### src/rtl/seg7_scan_ctrl.sv
// Time-multiplexed scan controller for an N-digit common-anode 7-segment display.
// Optional build macro: LEADING_ZERO_BLANK_EN (suppresses anodes of leading zero digits).
module seg7_scan_ctrl #(
    parameter int N_DIG       = 4,
    parameter int REFRESH_CYC = 50000,
    parameter int BLANK_CYC   = 500
) (
    input  logic                     reloj,
    input  logic                     rst_n,
    input  logic                     en,
    input  logic [4*N_DIG-1:0]       digits_in,
    input  logic [N_DIG-1:0]         dp_in,
    output logic [3:0]               dec_bin_out,
    input  logic [6:0]               dec_seg_in,
    output logic [6:0]               seg_out,
    output logic                     dp_out,
    output logic [N_DIG-1:0]         an_out,
    output logic [$clog2(N_DIG)-1:0] digit_idx,
    output logic                     frame_tick
);

    localparam int IDX_W = $clog2(N_DIG);
    localparam int CNT_W = $clog2(REFRESH_CYC);

    localparam logic [CNT_W-1:0] BLANK_LAST = CNT_W'(BLANK_CYC - 1);
    localparam logic [CNT_W-1:0] SHOW_LAST  = CNT_W'(REFRESH_CYC - BLANK_CYC - 1);
    localparam logic [IDX_W-1:0] IDX_LAST   = IDX_W'(N_DIG - 1);

    typedef enum logic [1:0] {
        IDLE  = 2'd0,
        BLANK = 2'd1,
        SHOW  = 2'd2
    } state_t;

    state_t               state, state_nx;
    logic [CNT_W-1:0]     cnt, cnt_nx;
    logic [4*N_DIG-1:0]   shadow_code, shadow_code_nx;
    logic [N_DIG-1:0]     shadow_dp, shadow_dp_nx;
    logic [IDX_W-1:0]     idx_nx, idx_inc;
    logic [3:0]           dec_bin_nx;
    logic [6:0]           seg_nx;
    logic                 dp_nx;
    logic [N_DIG-1:0]     an_nx;
    logic                 tick_nx;
    logic                 show_en;
    logic [N_DIG-1:0]     show_mask;

`ifdef LEADING_ZERO_BLANK_EN
    // True when digit k (k > 0) and every digit above it hold code 0.
    function automatic logic lead_zero(input logic [4*N_DIG-1:0] codes,
                                       input logic [IDX_W-1:0]   k);
        logic z;
        z = (k != '0);
        for (int i = 0; i < N_DIG; i++) begin
            if (i >= int'(k) && codes[4*i +: 4] != 4'd0)
                z = 1'b0;
        end
        return z;
    endfunction

    assign show_en = ~lead_zero(shadow_code, digit_idx);
`else
    assign show_en = 1'b1;
`endif

    assign idx_inc = digit_idx + 1'b1;

    // Anode pattern for the digit being shown: one bit low, or none when suppressed.
    always_comb begin
        show_mask = '1;
        for (int i = 0; i < N_DIG; i++) begin
            if (show_en && int'(digit_idx) == i)
                show_mask[i] = 1'b0;
        end
    end

    always_comb begin
        state_nx       = state;
        cnt_nx         = cnt;
        idx_nx         = digit_idx;
        shadow_code_nx = shadow_code;
        shadow_dp_nx   = shadow_dp;
        dec_bin_nx     = dec_bin_out;
        seg_nx         = 7'h7F;
        dp_nx          = 1'b1;
        an_nx          = '1;
        tick_nx        = 1'b0;

        if (!en) begin
            // Dropping enable wins over everything, including a frame wrap.
            state_nx   = IDLE;
            cnt_nx     = '0;
            idx_nx     = '0;
            dec_bin_nx = 4'd0;
        end else begin
            case (state)
                IDLE: begin
                    state_nx       = BLANK;
                    cnt_nx         = '0;
                    idx_nx         = '0;
                    shadow_code_nx = digits_in;
                    shadow_dp_nx   = dp_in;
                    dec_bin_nx     = digits_in[3:0];
                    tick_nx        = 1'b1;
                end
                BLANK: begin
                    if (cnt == BLANK_LAST) begin
                        state_nx = SHOW;
                        cnt_nx   = '0;
                        seg_nx   = dec_seg_in;
                        dp_nx    = ~shadow_dp[digit_idx];
                        an_nx    = show_mask;
                    end else begin
                        cnt_nx = cnt + 1'b1;
                    end
                end
                SHOW: begin
                    if (cnt == SHOW_LAST) begin
                        state_nx = BLANK;
                        cnt_nx   = '0;
                        if (digit_idx == IDX_LAST) begin
                            // Frame boundary: the only point where new input values are taken.
                            idx_nx         = '0;
                            shadow_code_nx = digits_in;
                            shadow_dp_nx   = dp_in;
                            dec_bin_nx     = digits_in[3:0];
                            tick_nx        = 1'b1;
                        end else begin
                            idx_nx     = idx_inc;
                            dec_bin_nx = shadow_code[{idx_inc, 2'b00} +: 4];
                        end
                    end else begin
                        cnt_nx = cnt + 1'b1;
                        seg_nx = dec_seg_in;
                        dp_nx  = ~shadow_dp[digit_idx];
                        an_nx  = show_mask;
                    end
                end
                default: begin
                    state_nx = IDLE;
                    cnt_nx   = '0;
                    idx_nx   = '0;
                end
            endcase
        end
    end

    always_ff @(posedge reloj or negedge rst_n) begin
        if (!rst_n) begin
            state       <= IDLE;
            cnt         <= '0;
            digit_idx   <= '0;
            shadow_code <= '0;
            shadow_dp   <= '0;
            dec_bin_out <= 4'd0;
            seg_out     <= 7'h7F;
            dp_out      <= 1'b1;
            an_out      <= '1;
            frame_tick  <= 1'b0;
        end else begin
            state       <= state_nx;
            cnt         <= cnt_nx;
            digit_idx   <= idx_nx;
            shadow_code <= shadow_code_nx;
            shadow_dp   <= shadow_dp_nx;
            dec_bin_out <= dec_bin_nx;
            seg_out     <= seg_nx;
            dp_out      <= dp_nx;
            an_out      <= an_nx;
            frame_tick  <= tick_nx;
        end
    end

endmodule

### config.mk
export PLATFORM = asap7
export DESIGN_NAME = seg7_scan_ctrl
export DESIGN_NICKNAME = d
export VERILOG_FILES = /design/src/rtl/seg7_scan_ctrl.sv
export SDC_FILE = /design/constraint.sdc
export NUM_CORES = 1
export LEC_CHECK = 0
export BUFFER_PORTS_ARGS = -buffer_cell BUFx2_ASAP7_75t_R
export CORE_UTILIZATION = 50
export CORNER = WC
export DETAILED_ROUTE_END_ITERATION = 12
export PLACE_DENSITY = 0.73
export SLEW_MARGIN = 20
export SYNTH_ARGS = -nofsm -noshare
export SYNTH_HDL_FRONTEND = slang
export SYNTH_SLANG_ARGS = --single-unit
### constraint.sdc
# times in ps, capacitances in fF
create_clock -name reloj -period 450 [get_ports reloj]
set_input_delay 22.5 -clock reloj [delete_from_list [all_inputs] [get_ports reloj]]
set_output_delay 22.5 -clock reloj [all_outputs]
set_load 0.5 [all_outputs]
# --- Yosys cells after proc, flatten, opt, wreduce, memory -nomap -nowiden ---
# Cells that the tools add are included.
word_totals:
  reg_bits: 57
  in_bits: 30
  out_inout_bits: 19
  word_cells: 80
op_classes:
  add_sub_neg: 2
  n_lt_le_gt_ge: 1
  eq_ne: 14
  shift: 1
  muxes: 44
  bitwise: 1
  reduce_logical: 7
op_table:
  columns: ["operator", "count"]
  rows:
  - ["two-way mux 16 bit", 5]
  - ["one-hot mux 16 bit (2 select lines)", 2]
  - ["two-way mux 4 bit", 8]
  - ["one-hot mux 4 bit (2 select lines)", 3]
  - ["two-way mux 7 bit", 3]
  - ["adder 16 x 1 -> 16 bit, second input constant", 1]
  - ["equality test 16 bit, second input constant", 1]
  - ["equality test 16 x 9 -> 1 bit, second input constant", 1]
  - ["variable part select 16 x 5 -> 4 bit", 1]
  - ["one-hot mux 7 bit (2 select lines)", 1]
  - ["two-way mux 2 bit", 6]
  - ["two-way mux 1 bit", 11]
  - ["equality test 2 bit, second input constant", 4]
  - ["inequality test 2 bit, second input constant", 3]
  - ["inequality test 3 bit, second input constant", 2]
  - ["one-hot mux 2 bit (3 select lines)", 1]
  - ["AND reduction 2 bit", 3]
  - ["equality test 2 x 1 -> 1 bit, second input constant", 2]
  - ["zero test 2 bit", 2]
  - ["one-hot mux 1 bit (2 select lines)", 2]
  - ["one-hot mux 2 bit (2 select lines)", 1]
  - ["AND reduction 4 bit", 1]
  - ["less-than comparator 2 x 3 -> 1 bit, second input constant", 1]
  - ["inequality test 3 x 1 -> 1 bit, second input constant", 1]
  - ["4 further kinds", 4]

# --- Logic depth before layout (Yosys ltp) ---
# Gate-level depths: netlist of run 1.
depth:
  ltp_word: 6
  ltp_mapped: 7
  mapped_depth_nobuf: 5

# --- Least setup slack after synthesis of run 1 ---
# OpenSTA, ideal clock, no wires.
synth_path:
  path_type: "reg-to-reg"
  start: "register cnt[0]"
  end: "register cnt[12]"
  t_arrival_ps: 410.9
  required_ps: 415.0
  path_slack_ps: 4.0
  path_stages_with_launch: 7
  path_buffers: 1
  period_less_slack_ps: 446.0
  cell_sequence: "DFFASRHQNx1 > OR4x1 > BUFx6f > OR4x2 > OR3x1 > NAND2x1 > AND3x2"
synth_between:
  elab_chain_cells: 4
  elab_cells_between_ends: 7
  classes_between: "1 x add/sub; 2 x eq/ne; 4 x mux"
synth_lines:
  columns: ["item", "line_no", "rtl"]
  rows:
  - ["from (decl)", "36", "logic [CNT_W-1:0] cnt, cnt_nx;"]
  - ["from (signal assigned)", "162", "cnt <= cnt_nx;"]
  - ["adder 16 x 1 -> 16 bit (tied with other cells)", "114, 133", null]
  - ["two-way mux 16 bit (on tied branches)", "118, 107", null]
  - ["one-hot mux 16 bit (2 select lines) *", "96", "case (state)"]
  - ["two-way mux 16 bit *", "89", "if (!en) begin"]
  - ["named net cnt_nx[12]", "36", null]
# Mark *: on every way through the listed nets, which the timed path passes. The rest lies on a longest branch.
# A chain may end at the register's enable or synchronous reset.

# --- Worst setup path after layout of run 1 ---
layout_path:
  start: "register cnt[6]"
  end: "register shadow_code[5]"
layout_between:
  elab_chain_cells: 3
layout_lines:
  columns: ["item", "line_no", "rtl"]
  rows:
  - ["equality test 16 bit", "118", "if (cnt == SHOW_LAST) begin"]
  - ["inequality test 2 bit (no line)", null, null]
  - ["AND reduction 4 bit (no line)", null, null]
  - ["to (signal assigned)", "164", "shadow_code <= shadow_code_nx;"]
  - ["to (decl)", "37", "logic [4*N_DIG-1:0] shadow_code, shadow_code_nx;"]
# Every way passes these cells.

==> reports/metrics.yaml, run 1 <==
outcome:
  status: "complete, no violations"
floorplan:
  chipHeight_um: 10.86
  initial_core_util_pct: 51.59
  coreArea_um2: 76.05
  die_area_um2: 117.9
  die_x_um: 10.86
  rows: 32
  ios: 49
clock_network:
  insertion_delay_ps: 88
  cts_buffers: 5
  max-clock-path-buffers: 2
  clock-sinks: 53
  path_clk_slew_ps: 76
  cts_tree: "done"
  root_buffer: "BUFx2"
  ctsHtreeMaxLevel: 2
yosys:
  synth-seq-cells: 53
  synth_commonest_cells: "DFFASRHQNx1 (53), INVx1 (42), AND3x1 (30)"
  synth_area_per_cell_um2: 0.1432
  yosysUniqueCellTypes: 30
  synth_area_um2: 39.24
  ys_warn_count: 1
  synth.top_cells.by_area: "DFFASRHQNx1 (51%), AND3x1 (6.7%), INVx1 (4.7%), AO21x1 (4.2%), NAND2x1 (3.6%)"
  synth.most_common_cell: "DFFASRHQNx1"
  async_flop_share_pct: 100.0
  synth_flop_cell: "DFFASRHQNx1"
  synth.top_cell.area_share_pct: 51.21
  ys_seq_area_share_pct: 51.21
  yosys.area.top_type: "DFFASRHQNx1"
  synthCells: 274
pwr:
  p_per_area_mw_per_mm2: 3244
  vdd_drop_max_v: 0.001501
  power.static_leakage_nw: 530.0
placed_design:
  hpwl_um: 543.6
  io_buffers: 48
  place.gp.congestion: 0.5429
timing:
  hold_viol_final: 0
  rsz0062_at_grt: "true"
  fin_hold_ws_ps: 6.834
  fmax_ghz: 2.270
  slew_viol_final: 0
  setup_viol: 0
  period_share_pct: 97.90
  relSlewSlack_pct: 58.81
  fin_tns_setup_ps: 0
  fin_crit_ps: 440.5
  tightest_slew_ps: 131.8
  skew_ps: 10.94
worst_setup_path:
  path_class: "reg -> reg"
  cp.required_ps: 511
  crit_family: "flip-flops"
  cp.arrival_ps: 501
  startpoint_type: "register"
  crit_slowest_cell: "DFFASRHQNx1"
  cp_max_fo: 25
  crit_buf_inv: 2
  crit_chain: "NOR2x1 -> AND5x1 -> AO21x1 -> BUFx5 -> NAND2x1 -> BUFx3 -> AO21x2"
  endpoint_kind: "register"
  cpPeakStageDelay_ps: 123
drt:
  drc: 0
  vias: 3096
  ant_nets: 0
  dr.pass1.iters: 4
  via_per_inst: 6.035
  drt-initial-drc-count: 78
  wl_per_cell_um: 1.528
  routed_wl_um: 784
finish:
  drive_gt1_share_pct: 41.43
  nNetsFinal: 478
  area_delta_synth_final_pct: 33.33
  antenna_cells: 0
global_route:
  grt_max_degree: 26
  grt.total_usage_pct: 8.258
  grt_pass1_wl_um: 1305
  grt.overflow.total: 0
  first_global_vias: 2855
hold_path:
  hold_class: "in -> reg"
run:
  drv_cap: 0
## through the flow
step                      total power, mW  worst slack (ps)  cell area, um^2  util [%]  instances
final                              0.1697             9.469            52.31     68.79        513
after global routing               0.1756            -3.383            52.31     68.79        513
after CTS                          0.1697             1.425            52.01     68.39        509
after detailed placement           0.1148           -0.5534            47.15     62.00        444
after global placement             0.1144             9.257            47.15     62.00        444
after floorplan                    0.1065             4.045            41.51         -        326
## final cells by class
class,count,area (um^2)
Clock buffer,6,0.5395
Clock inverter,2,0.1604
Fill cell,418,23.74
Inverter,42,1.837
Multi-Input combinational cell,161,15.80
Sequential cell,53,20.09
Tap cell,64,1.866
Tie cell,53,2.318
Timing Repair Buffer,132,9.696
## layer usage
| metal | routed length [um] | track usage (%) |
|---|---|---|
| M5 | 24 | 2.292 |
| M3 | 400 | 17.23 |
| M4 | 75 | 2.073 |
| M6 | 0 | 0 |
| M7 | 0 | 0 |
| M2 | 283 | 18.65 |
## sequential cells by signal (all words and copies together) (netlist names)
name         cells
shadow_dp        4
state            2
an_out           4
shadow_code     12
cnt             16
dp_out           1
digit_idx        2
frame_tick       1
dec_bin_out      4
seg_out          7
## placed cells by master, fill, tap and decap left out, drive strengths merged, types with 11 or more instances in the layout
cell type	netlist	routed
INV	42	44
AND3	31	31
OR2	14	14
OR3	11	11
AO21	20	20
NAND2	16	16
DFFASRHQN	53	53
AND4	11	11
BUF	17	138
TIEHI	1	53
## where the power goes
part           switching, mW  internal [mW]  leakage, nW
combinational         0.0153         0.0174          398
sequential           0.00263         0.0830          122
clock                 0.0342         0.0167         10.5
total                 0.0520          0.117          530
## path summary, 6_finish.rpt
path                                   start              to  slack [ps]  depth (start not counted)
worst max-delay path                  cnt[6]  shadow_code[5]           9                          7
worst min register to register  shadow_dp[1]    shadow_dp[1]         101                          2
min in group asynchronous              rst_n          dp_out          14                          4
max in group asynchronous              rst_n         cnt[11]         304                          5
worst max register to register        cnt[6]  shadow_code[5]           9                          7
worst min-delay path                dp_in[0]    shadow_dp[0]           7                          4
## worst register-to-register path, stage by stage (launching register included)
cell and delay [ps]:
DFFASRHQNx1 123, NOR2x1 25, AND5x1 51, AO21x1 40
BUFx5 55, NAND2x1 39, BUFx3 45, AO21x2 38
## cells by family (layout without fill, tap and decap cells)
family          after synthesis  in the layout  synth area share, %
simple gates                108            108                25.49
compound gates               48             48                12.75
other cells                   1             53               0.1115
buf+inv                      59            182                8.398
xor+xnor                      5              5                2.044
flops                        53             53                51.21
## timing repair
item	in CTS	in global routing
endpoints found under the setup margin	10	24
gates resized for setup	0	1
setup buffers	4	3
hold buffers	53	1
hold endpoints to repair	57	1
Note: power is estimated with default switching activity, not from simulation.
==> run 2: changes to the inputs <==
--- a/config.mk
+++ b/config.mk
@@ -5,11 +5,12 @@
 export SDC_FILE = /design/constraint.sdc
 export NUM_CORES = 1
 export LEC_CHECK = 0
+export ABC_AREA = 1
 export BUFFER_PORTS_ARGS = -buffer_cell BUFx2_ASAP7_75t_R
 export CORE_UTILIZATION = 50
 export CORNER = WC
 export DETAILED_ROUTE_END_ITERATION = 12
-export PLACE_DENSITY = 0.73
+export PLACE_DENSITY = 0.72
 export SLEW_MARGIN = 20
 export SYNTH_ARGS = -nofsm -noshare
 export SYNTH_HDL_FRONTEND = slang
==> run 2 against run 1 <==
Compared with the run above: clock-buffer cell count stayed put; sequential power is 10% higher; die area is 25% higher; cell count is 23% higher; global-route usage is 0.41 points lower; worst setup slack better by 8.6 ps; power is 24% higher; wire length is 14% higher; critical path depth stayed put; hold slack worse by 0.87 ps; synthesized cell count is 34% higher; combinational power is 91% higher; largest power group unchanged.
==> reports/metrics.yaml, run 2 <==
clock_network:
  insertion_delay_ps: 90  # was 88 ps
  path_clk_slew_ps: 76  # about the same
  clock-sinks: 53  # unchanged
  ctsHtreeMaxLevel: 2  # unchanged
  cts_buffers: 5  # unchanged
  max-clock-path-buffers: 2  # unchanged
  cts_tree: "done"  # unchanged
  root_buffer: "BUFx2"  # unchanged
floorplan:
  die_area_um2: 147.3  # was 117.9 um^2
  die_x_um: 12.14  # was 10.86 um
  initial_core_util_pct: 50.93  # was 51.59%
  rows: 37  # was 32
  ios: 49  # unchanged
  chipHeight_um: 12.14  # was 10.86 um
  coreArea_um2: 100.9  # was 76.05 um^2
timing:
  skew_ps: 10.79  # was 10.94 ps
  period_share_pct: 95.99  # was 97.90%
  tightest_slew_ps: 137.5  # was 131.8 ps
  fin_tns_setup_ps: 0  # unchanged
  setup_viol: 0  # unchanged
  slew_viol_final: 0  # unchanged
  fmax_ghz: 2.315  # was 2.270 GHz
  relSlewSlack_pct: 57.03  # was 58.81%
  rsz0062_at_grt: "false"  # was true
  fin_crit_ps: 432.0  # was 440.5 ps
  hold_viol_final: 0  # unchanged
drt:
  vias: 3561  # was 3,096
  via_per_inst: 5.643  # was 6.035
  dr.pass1.iters: 2  # was 4
  drt-initial-drc-count: 112  # was 78
  routed_wl_um: 895  # was 784 um
  m4_length_um: 62  # was 75 um
  ant_nets: 0  # unchanged
  dr_wl_m3_um: 453  # was 400 um
  wl_per_cell_um: 1.418  # was 1.528 um
  drc: 0  # unchanged
  wl_m2_um: 350  # was 283 um
finish:
  nNetsFinal: 586  # was 478
  drive_gt1_share_pct: 38.06  # was 41.43%
  regMostFlops: "cnt"  # unchanged
  top_regs: "cnt (16), shadow_code (12), seg_out (7)"  # unchanged
  largest_reg_flops: 16  # unchanged
  layout_common_cells: "BUFx2 (141), INVx1 (71), DFFASRHQNx1 (53), TIEHIx1 (53), OAI21x1 (52)"  # was BUFx2 (134), DFFASRHQNx1 (53), TIEHIx1 (53), INVx1 (42), AND3x1 (30)
  final_common_cell: "BUFx2"  # unchanged
  nFillCells: 537  # was 418
  antenna_cells: 0  # unchanged
  area_delta_synth_final_pct: 27.04  # was 33.33%
worst_setup_path:
  r2r_setup_slack_ps: 18  # was 9 ps
  crit_slowest_cell: "DFFASRHQNx1"  # unchanged
  cp_max_fo: 19  # was 25
  path_class: "reg -> reg"  # unchanged
  r2r-start: "state[1]"  # was cnt[6]
  r2r.worst_path.cells: 7  # unchanged
  cp.required_ps: 512  # was 511 ps
  endpoint_kind: "register"  # unchanged
  r2r-end: "dec_bin_out[1]"  # was shadow_code[5]
  cp.arrival_ps: 494  # was 501 ps
  cpPeakStageDelay_ps: 126  # was 123 ps
  startpoint_type: "register"  # unchanged
  crit_chain: "INVx1 -> AND3x1 -> INVx1 -> AOI21x1 -> BUFx3 -> OAI21x1 -> OAI21x1"  # was NOR2x1 -> AND5x1 -> AO21x1 -> BUFx5 -> NAND2x1 -> BUFx3 -> AO21x2
pwr:
  power.total_mw: 0.2099  # was 0.1697 mW
  power.static_leakage_nw: 642.8  # was 530.0 nW
  p_per_area_mw_per_mm2: 3215  # was 3244 mW/mm^2
  vdd_drop_max_v: 0.001534  # was 0.001501 V
yosys:
  synth.top_cell.area_share_pct: 39.10  # was 51.21%
  synth_flop_cell: "DFFASRHQNx1"  # unchanged
  synthCells: 368  # was 274
  yosysUniqueCellTypes: 30  # unchanged
  synth-seq-cells: 53  # unchanged
  ys_seq_area_share_pct: 39.10  # was 51.21%
  synth_commonest_cells: "INVx1 (71), DFFASRHQNx1 (53), OAI21x1 (52)"  # was DFFASRHQNx1 (53), INVx1 (42), AND3x1 (30)
  synth_area_per_cell_um2: 0.1396  # was 0.1432 um^2
  ys_warn_count: 1  # unchanged
  synth.most_common_cell: "INVx1"  # was DFFASRHQNx1
  yosys.area.top_type: "DFFASRHQNx1"  # unchanged
  synth_area_um2: 51.38  # was 39.24 um^2
  synth.top_cells.by_area: "DFFASRHQNx1 (39%), OAI21x1 (12%), NAND3x1 (6.9%), NOR2x1 (6.6%), NAND2x1 (6.1%)"  # was DFFASRHQNx1 (51%), AND3x1 (6.7%), INVx1 (4.7%), AO21x1 (4.2%), NAND2x1 (3.6%)
  async_flop_share_pct: 100.0  # unchanged
placed_design:
  place.gp.congestion: 0.5643  # was 0.5429
  io_buffers: 48  # unchanged
  hpwl_um: 640  # was 543.6 um
hold_path:
  hold_class: "in -> reg"  # unchanged
  whs_path_depth: 5  # was 4
  whs_endpoint: "shadow_code[14]"  # was shadow_dp[0]
  min-delay-start: "digits_in[14]"  # was dp_in[0]
global_route:
  grt_max_degree: 34  # was 26
  grt.total_usage_pct: 7.849  # was 8.258%
  grt_pass1_wl_um: 1540  # was 1305 um
  first_global_vias: 3398  # was 2,855
  grt.overflow.total: 0  # unchanged
outcome:
  status: "complete, no violations"  # unchanged
run:
  drv_cap: 0  # unchanged
==> run 2: cell count changes after synthesis, moves of 7 or more <==
cell     change
BUFx2        -9
OR3x1        -9
OAI21x1     +48
NOR2x1      +33
AND3x1      -27
OR2x2       -12
NOR2x2      +11
INVx1       +29
NAND2x1     +20
NAND3x1     +20
NAND2x2     +17
XOR2x2       +7
AO21x1      -16
AND4x1      -10
==> run 2: cell type report <==
| cell class | instances | area [um^2] | share of cell area (%) |
|---|---|---|---|
| Clock buffer | 6 | 0.5395 | 0.8264 |
| Clock inverter | 2 | 0.1604 | 0.2457 |
| Inverter | 78 | 3.587 | 5.495 |
| Multi-Input combinational cell | 221 | 25.57 | 39.18 |
| Sequential cell | 53 | 20.09 | 30.78 |
| Tap cell | 74 | 2.158 | 3.306 |
| Tie cell | 53 | 2.318 | 3.551 |
| Timing Repair Buffer | 144 | 10.85 | 16.62 |
==> run 2: through the flow <==
step	worst slack (ps)	utilization [%]	cells	cell area [um^2]	hold WS (ps)
6_report	18.05	64.71	631	65.27	5.962
5_1_grt	2.073	64.71	631	65.27	0.9567
4_1_cts	19.63	63.82	619	64.39	0.1453
3_5_place_dp	30.44	58.07	542	58.58	52.73
3_3_place_gp	37.94	58.07	542	58.58	52.53
2_1_floorplan	55.81	-	420	53.65	-20.34
==> run 2: worst max path at each step <==
stage,startpoint,endpoint,slack [ps],depth (start not counted)
global placement,cnt[7],state[1],38,7
floorplan,cnt[3],shadow_dp[0],56,9
global route,cnt[10],dec_bin_out[1],2,8
CTS,cnt[8],shadow_code[10],20,8
finish,state[1],dec_bin_out[1],18,7
detailed placement,cnt[8],shadow_dp[2],30,8
==> run 2: logic make-up after synthesis <==
logic type,count (synthesis),synth area share [%]
xor+xnor,12,3.746
flops,53,39.10
buf+inv,93,11.04
compound gates,70,15.81
simple gates,139,30.22
other cells,1,0.08513
==> run 2: per-layer routing <==
metal	vias to the layer above	track usage, %	share of wire, %
M4	26	2.123	6.9
M3	160	15.77	51
M7	-	0	0
M6	0	0	0
M2	1937	18.04	39
M1	1438	-	-
M5	0	2.557	3.2
==> run 2: power by group <==
| group | switching (mW) | internal (mW) |
|---|---|---|
| Clock | 0.0354 | 0.0167 |
| Sequential | 0.00453 | 0.0902 |
| Combinational | 0.0349 | 0.0275 |
==> run 2: worst max-delay path: cells and delay by family (launching register included) <==
kind                   cells  cell delay, ps
flip-flops                 1             126
buffers and inverters      3             135
AND/OR/NAND/NOR            1              57
AO/OA/AOI/OAI              3              79
==> run 2: repair_timing <==
action,CTS,global route
setup buffers,0,3
setup endpoints to repair,0,6
hold buffers,69,9
endpoints found under the hold margin,62,9
==> run 3: changes to the inputs <==
--- a/config.mk
+++ b/config.mk
@@ -10,7 +10,7 @@
 export CORE_UTILIZATION = 50
 export CORNER = WC
 export DETAILED_ROUTE_END_ITERATION = 12
-export PLACE_DENSITY = 0.72
+export PLACE_DENSITY = 0.81
 export SLEW_MARGIN = 20
 export SYNTH_ARGS = -nofsm -noshare
 export SYNTH_HDL_FRONTEND = slang
==> run 3 against run 2 <==
Compared with the run above: critical endpoint is now shadow_code[5]; utilization grew 0.51 points; flip-flop and latch count is the same; global-route usage shrank 0.28 points; sequential share of layout area shrank 0.24 points; cell count grew 0.79%; register-to-register slack gained 2 ps; hold slack lost 1.3 ps; first-iteration DRC count shrank 51%; sequential power is essentially flat; worst setup slack gained 2.2 ps; clock power shrank 1%.
==> reports/metrics.yaml, run 3 (synthesized netlist as in run 2, its figures left out) <==
outcome:
  status: "complete, no violations"  # unchanged
clock_network:
  ctsHtreeMaxLevel: 2  # unchanged
  max-clock-path-buffers: 2  # unchanged
  insertion_delay_ps: 93  # was 90 ps
  root_buffer: "BUFx2"  # unchanged
  cts_buffers: 5  # unchanged
  cts_tree: "done"  # unchanged
  path_clk_slew_ps: 80  # was 76 ps
  clock-sinks: 53  # unchanged
finish:
  regArea_um2: 20.09  # unchanged
  final_common_cell: "BUFx2"  # unchanged
  antenna_cells: 0  # unchanged
  multi_input_area_um2: 25.57  # unchanged
  largest_reg_flops: 16  # unchanged
  top_regs: "cnt (16), shadow_code (12), seg_out (7)"  # unchanged
  nNetsFinal: 591  # was 586
  regMostFlops: "cnt"  # unchanged
  area_delta_synth_final_pct: 28.04  # was 27.04%
  nFillCells: 503  # was 537
  drive_gt1_share_pct: 38.61  # was 38.06%
  layout_common_cells: "BUFx2 (147), INVx1 (71), DFFASRHQNx1 (53), TIEHIx1 (53), OAI21x1 (52)"  # was BUFx2 (141), INVx1 (71), DFFASRHQNx1 (53), TIEHIx1 (53), OAI21x1 (52)
timing:
  setup_viol: 0  # unchanged
  skew_ps: 11.32  # was 10.79 ps
  relSlewSlack_pct: 61.19  # was 57.03%
  fin_tns_setup_ps: 0  # unchanged
  fin_crit_ps: 429.8  # was 432.0 ps
  hold_viol_final: 0  # unchanged
  period_share_pct: 95.51  # was 95.99%
  fin_hold_ws_ps: 4.668  # was 5.962 ps
  slew_viol_final: 0  # unchanged
  tightest_slew_ps: 124.2  # was 137.5 ps
  fmax_ghz: 2.327  # was 2.315 GHz
  rsz0062_at_grt: "false"  # unchanged
worst_setup_path:
  r2r_setup_slack_ps: 20  # was 18 ps
  cp_max_fo: 17  # was 19
  startpoint_type: "register"  # unchanged
  r2r-start: "cnt[0]"  # was state[1]
  r2r-end: "shadow_code[5]"  # was dec_bin_out[1]
  endpoint_kind: "register"  # unchanged
  path_class: "reg -> reg"  # unchanged
  cp.arrival_ps: 496  # was 494 ps
  r2r.worst_path.cells: 9  # was 7
  cp.required_ps: 516  # was 512 ps
drt:
  routed_wl_um: 886  # was 895 um
  wl_per_cell_um: 1.393  # was 1.418 um
  via_per_inst: 5.572  # was 5.643
  dr.pass1.iters: 2  # unchanged
  vias: 3544  # was 3,561
  ant_nets: 0  # unchanged
  drc: 0  # unchanged
  drt-initial-drc-count: 55  # was 112
global_route:
  grt.total_usage_pct: 7.570  # was 7.849%
  grt_pass1_wl_um: 1494  # was 1540 um
  grt_max_degree: 36  # was 34
  first_global_vias: 3434  # was 3,398
  grt.overflow.total: 0  # unchanged
pwr:
  vdd_drop_max_v: 0.001477  # was 0.001534 V
  power.static_leakage_nw: 645.9  # was 642.8 nW
  p_per_area_mw_per_mm2: 3186  # was 3215 mW/mm^2
placed_design:
  io_buffers: 48  # unchanged
  place.gp.congestion: 0.5683  # was 0.5643
  hpwl_um: 629.3  # was 640 um
floorplan:
  ios: 49  # unchanged
  die_area_um2: 147.3  # unchanged
  rows: 37  # unchanged
  die_x_um: 12.14  # unchanged
  initial_core_util_pct: 50.93  # unchanged
  coreArea_um2: 100.9  # unchanged
  chipHeight_um: 12.14  # unchanged
hold_path:
  whs_path_depth: 5  # unchanged
  min-delay-start: "digits_in[11]"  # was digits_in[14]
  whs_endpoint: "shadow_code[11]"  # was shadow_code[14]
  hold_class: "in -> reg"  # unchanged
run:
  drv_cap: 0  # unchanged
[run 3: cell count changes in the layout (fill, tap and decap cells not counted)]
cell	delta
BUFx2	+6
BUFx3	-2
BUFx4	+1
BUFx5	+1
BUFx6f	-1
BUFx8	-1
CKINVDCx5p33	+1
INVx4	-1
INVx6	+1
[run 3: worst max-delay path, stage by stage, from the launching register on]
cell,delay [ps]
DFFASRHQNx1,122
INVx2,29
NAND2x1,46
NOR2x1,29
NAND2x1,28
INVx1,19
AOI21x1,18
BUFx5,57
OAI21x1,29
NAND2x2,22
[run 3: layer usage]
| layer | up-vias | wire [um] | part of all wire, % | GRT usage (%) |
|---|---|---|---|---|
| M2 | 1914 | 329 | 37 | 16.62 |
| M5 | 0 | 32 | 3.6 | 2.251 |
| M7 | - | 0 | 0 | 0 |
| M1 | 1448 | - | - | - |
| M3 | 157 | 454 | 51 | 16.24 |
| M4 | 25 | 69 | 7.8 | 1.747 |
| M6 | 0 | 0 | 0 | 0 |
[run 3: worst max path at each step]
stage / from / slack (ps) / end
final: cnt[0] / 20 / shadow_code[5]
after global routing: cnt[11] / 0.7 / dec_bin_out[1]
after CTS: cnt[8] / 11 / shadow_code[9]
after detailed placement: cnt[7] / 33 / dec_bin_out[1]
after global placement: cnt[12] / 38 / state[1]
after floorplan: cnt[3] / 56 / shadow_dp[0]
[run 3: repair_timing]
| action | CTS | global route |
|---|---|---|
| hold buffers | 79 | 4 |
| setup buffers | 0 | 3 |
| endpoints found under the hold margin | 68 | 4 |
| endpoints found under the setup margin | 0 | 7 |
[run 3: cell type report]
type | count | area share, %
multi-input cells | 221 | 38.87
flip-flops and latches | 53 | 30.54
repair buffers | 149 | 17.00
inverters | 78 | 5.452
tie cells | 53 | 3.524
well taps | 74 | 3.280
clock inverters | 3 | 0.7757
clock buffers | 5 | 0.5541
[run 3: report_power, final]
| part | total, mW | leakage (nW) | internal [mW] | switching, mW |
|---|---|---|---|---|
| logic | 0.0635 | 514 | 0.0279 | 0.0351 |
| clock network | 0.0515 | 9.79 | 0.0130 | 0.0385 |
| registers | 0.0946 | 122 | 0.0902 | 0.00431 |
| total | 0.210 | 646 | 0.131 | 0.0779 |
[run 3: through the flow]
| step | instances | area [um^2] | util, % | power (mW) | worst slack (ps) |
|---|---|---|---|---|---|
| final | 636 | 65.79 | 65.21 | 0.2096 | 20.21 |
| after global routing | 636 | 65.79 | 65.21 | 0.2171 | 0.6699 |
| after CTS | 629 | 65.26 | 64.69 | 0.2102 | 11.23 |
| after detailed placement | 542 | 58.55 | 58.04 | 0.1509 | 33.44 |
| after global placement | 542 | 58.55 | 58.04 | 0.1501 | 38.48 |
| after floorplan | 420 | 53.65 | - | 0.1429 | 55.81 |
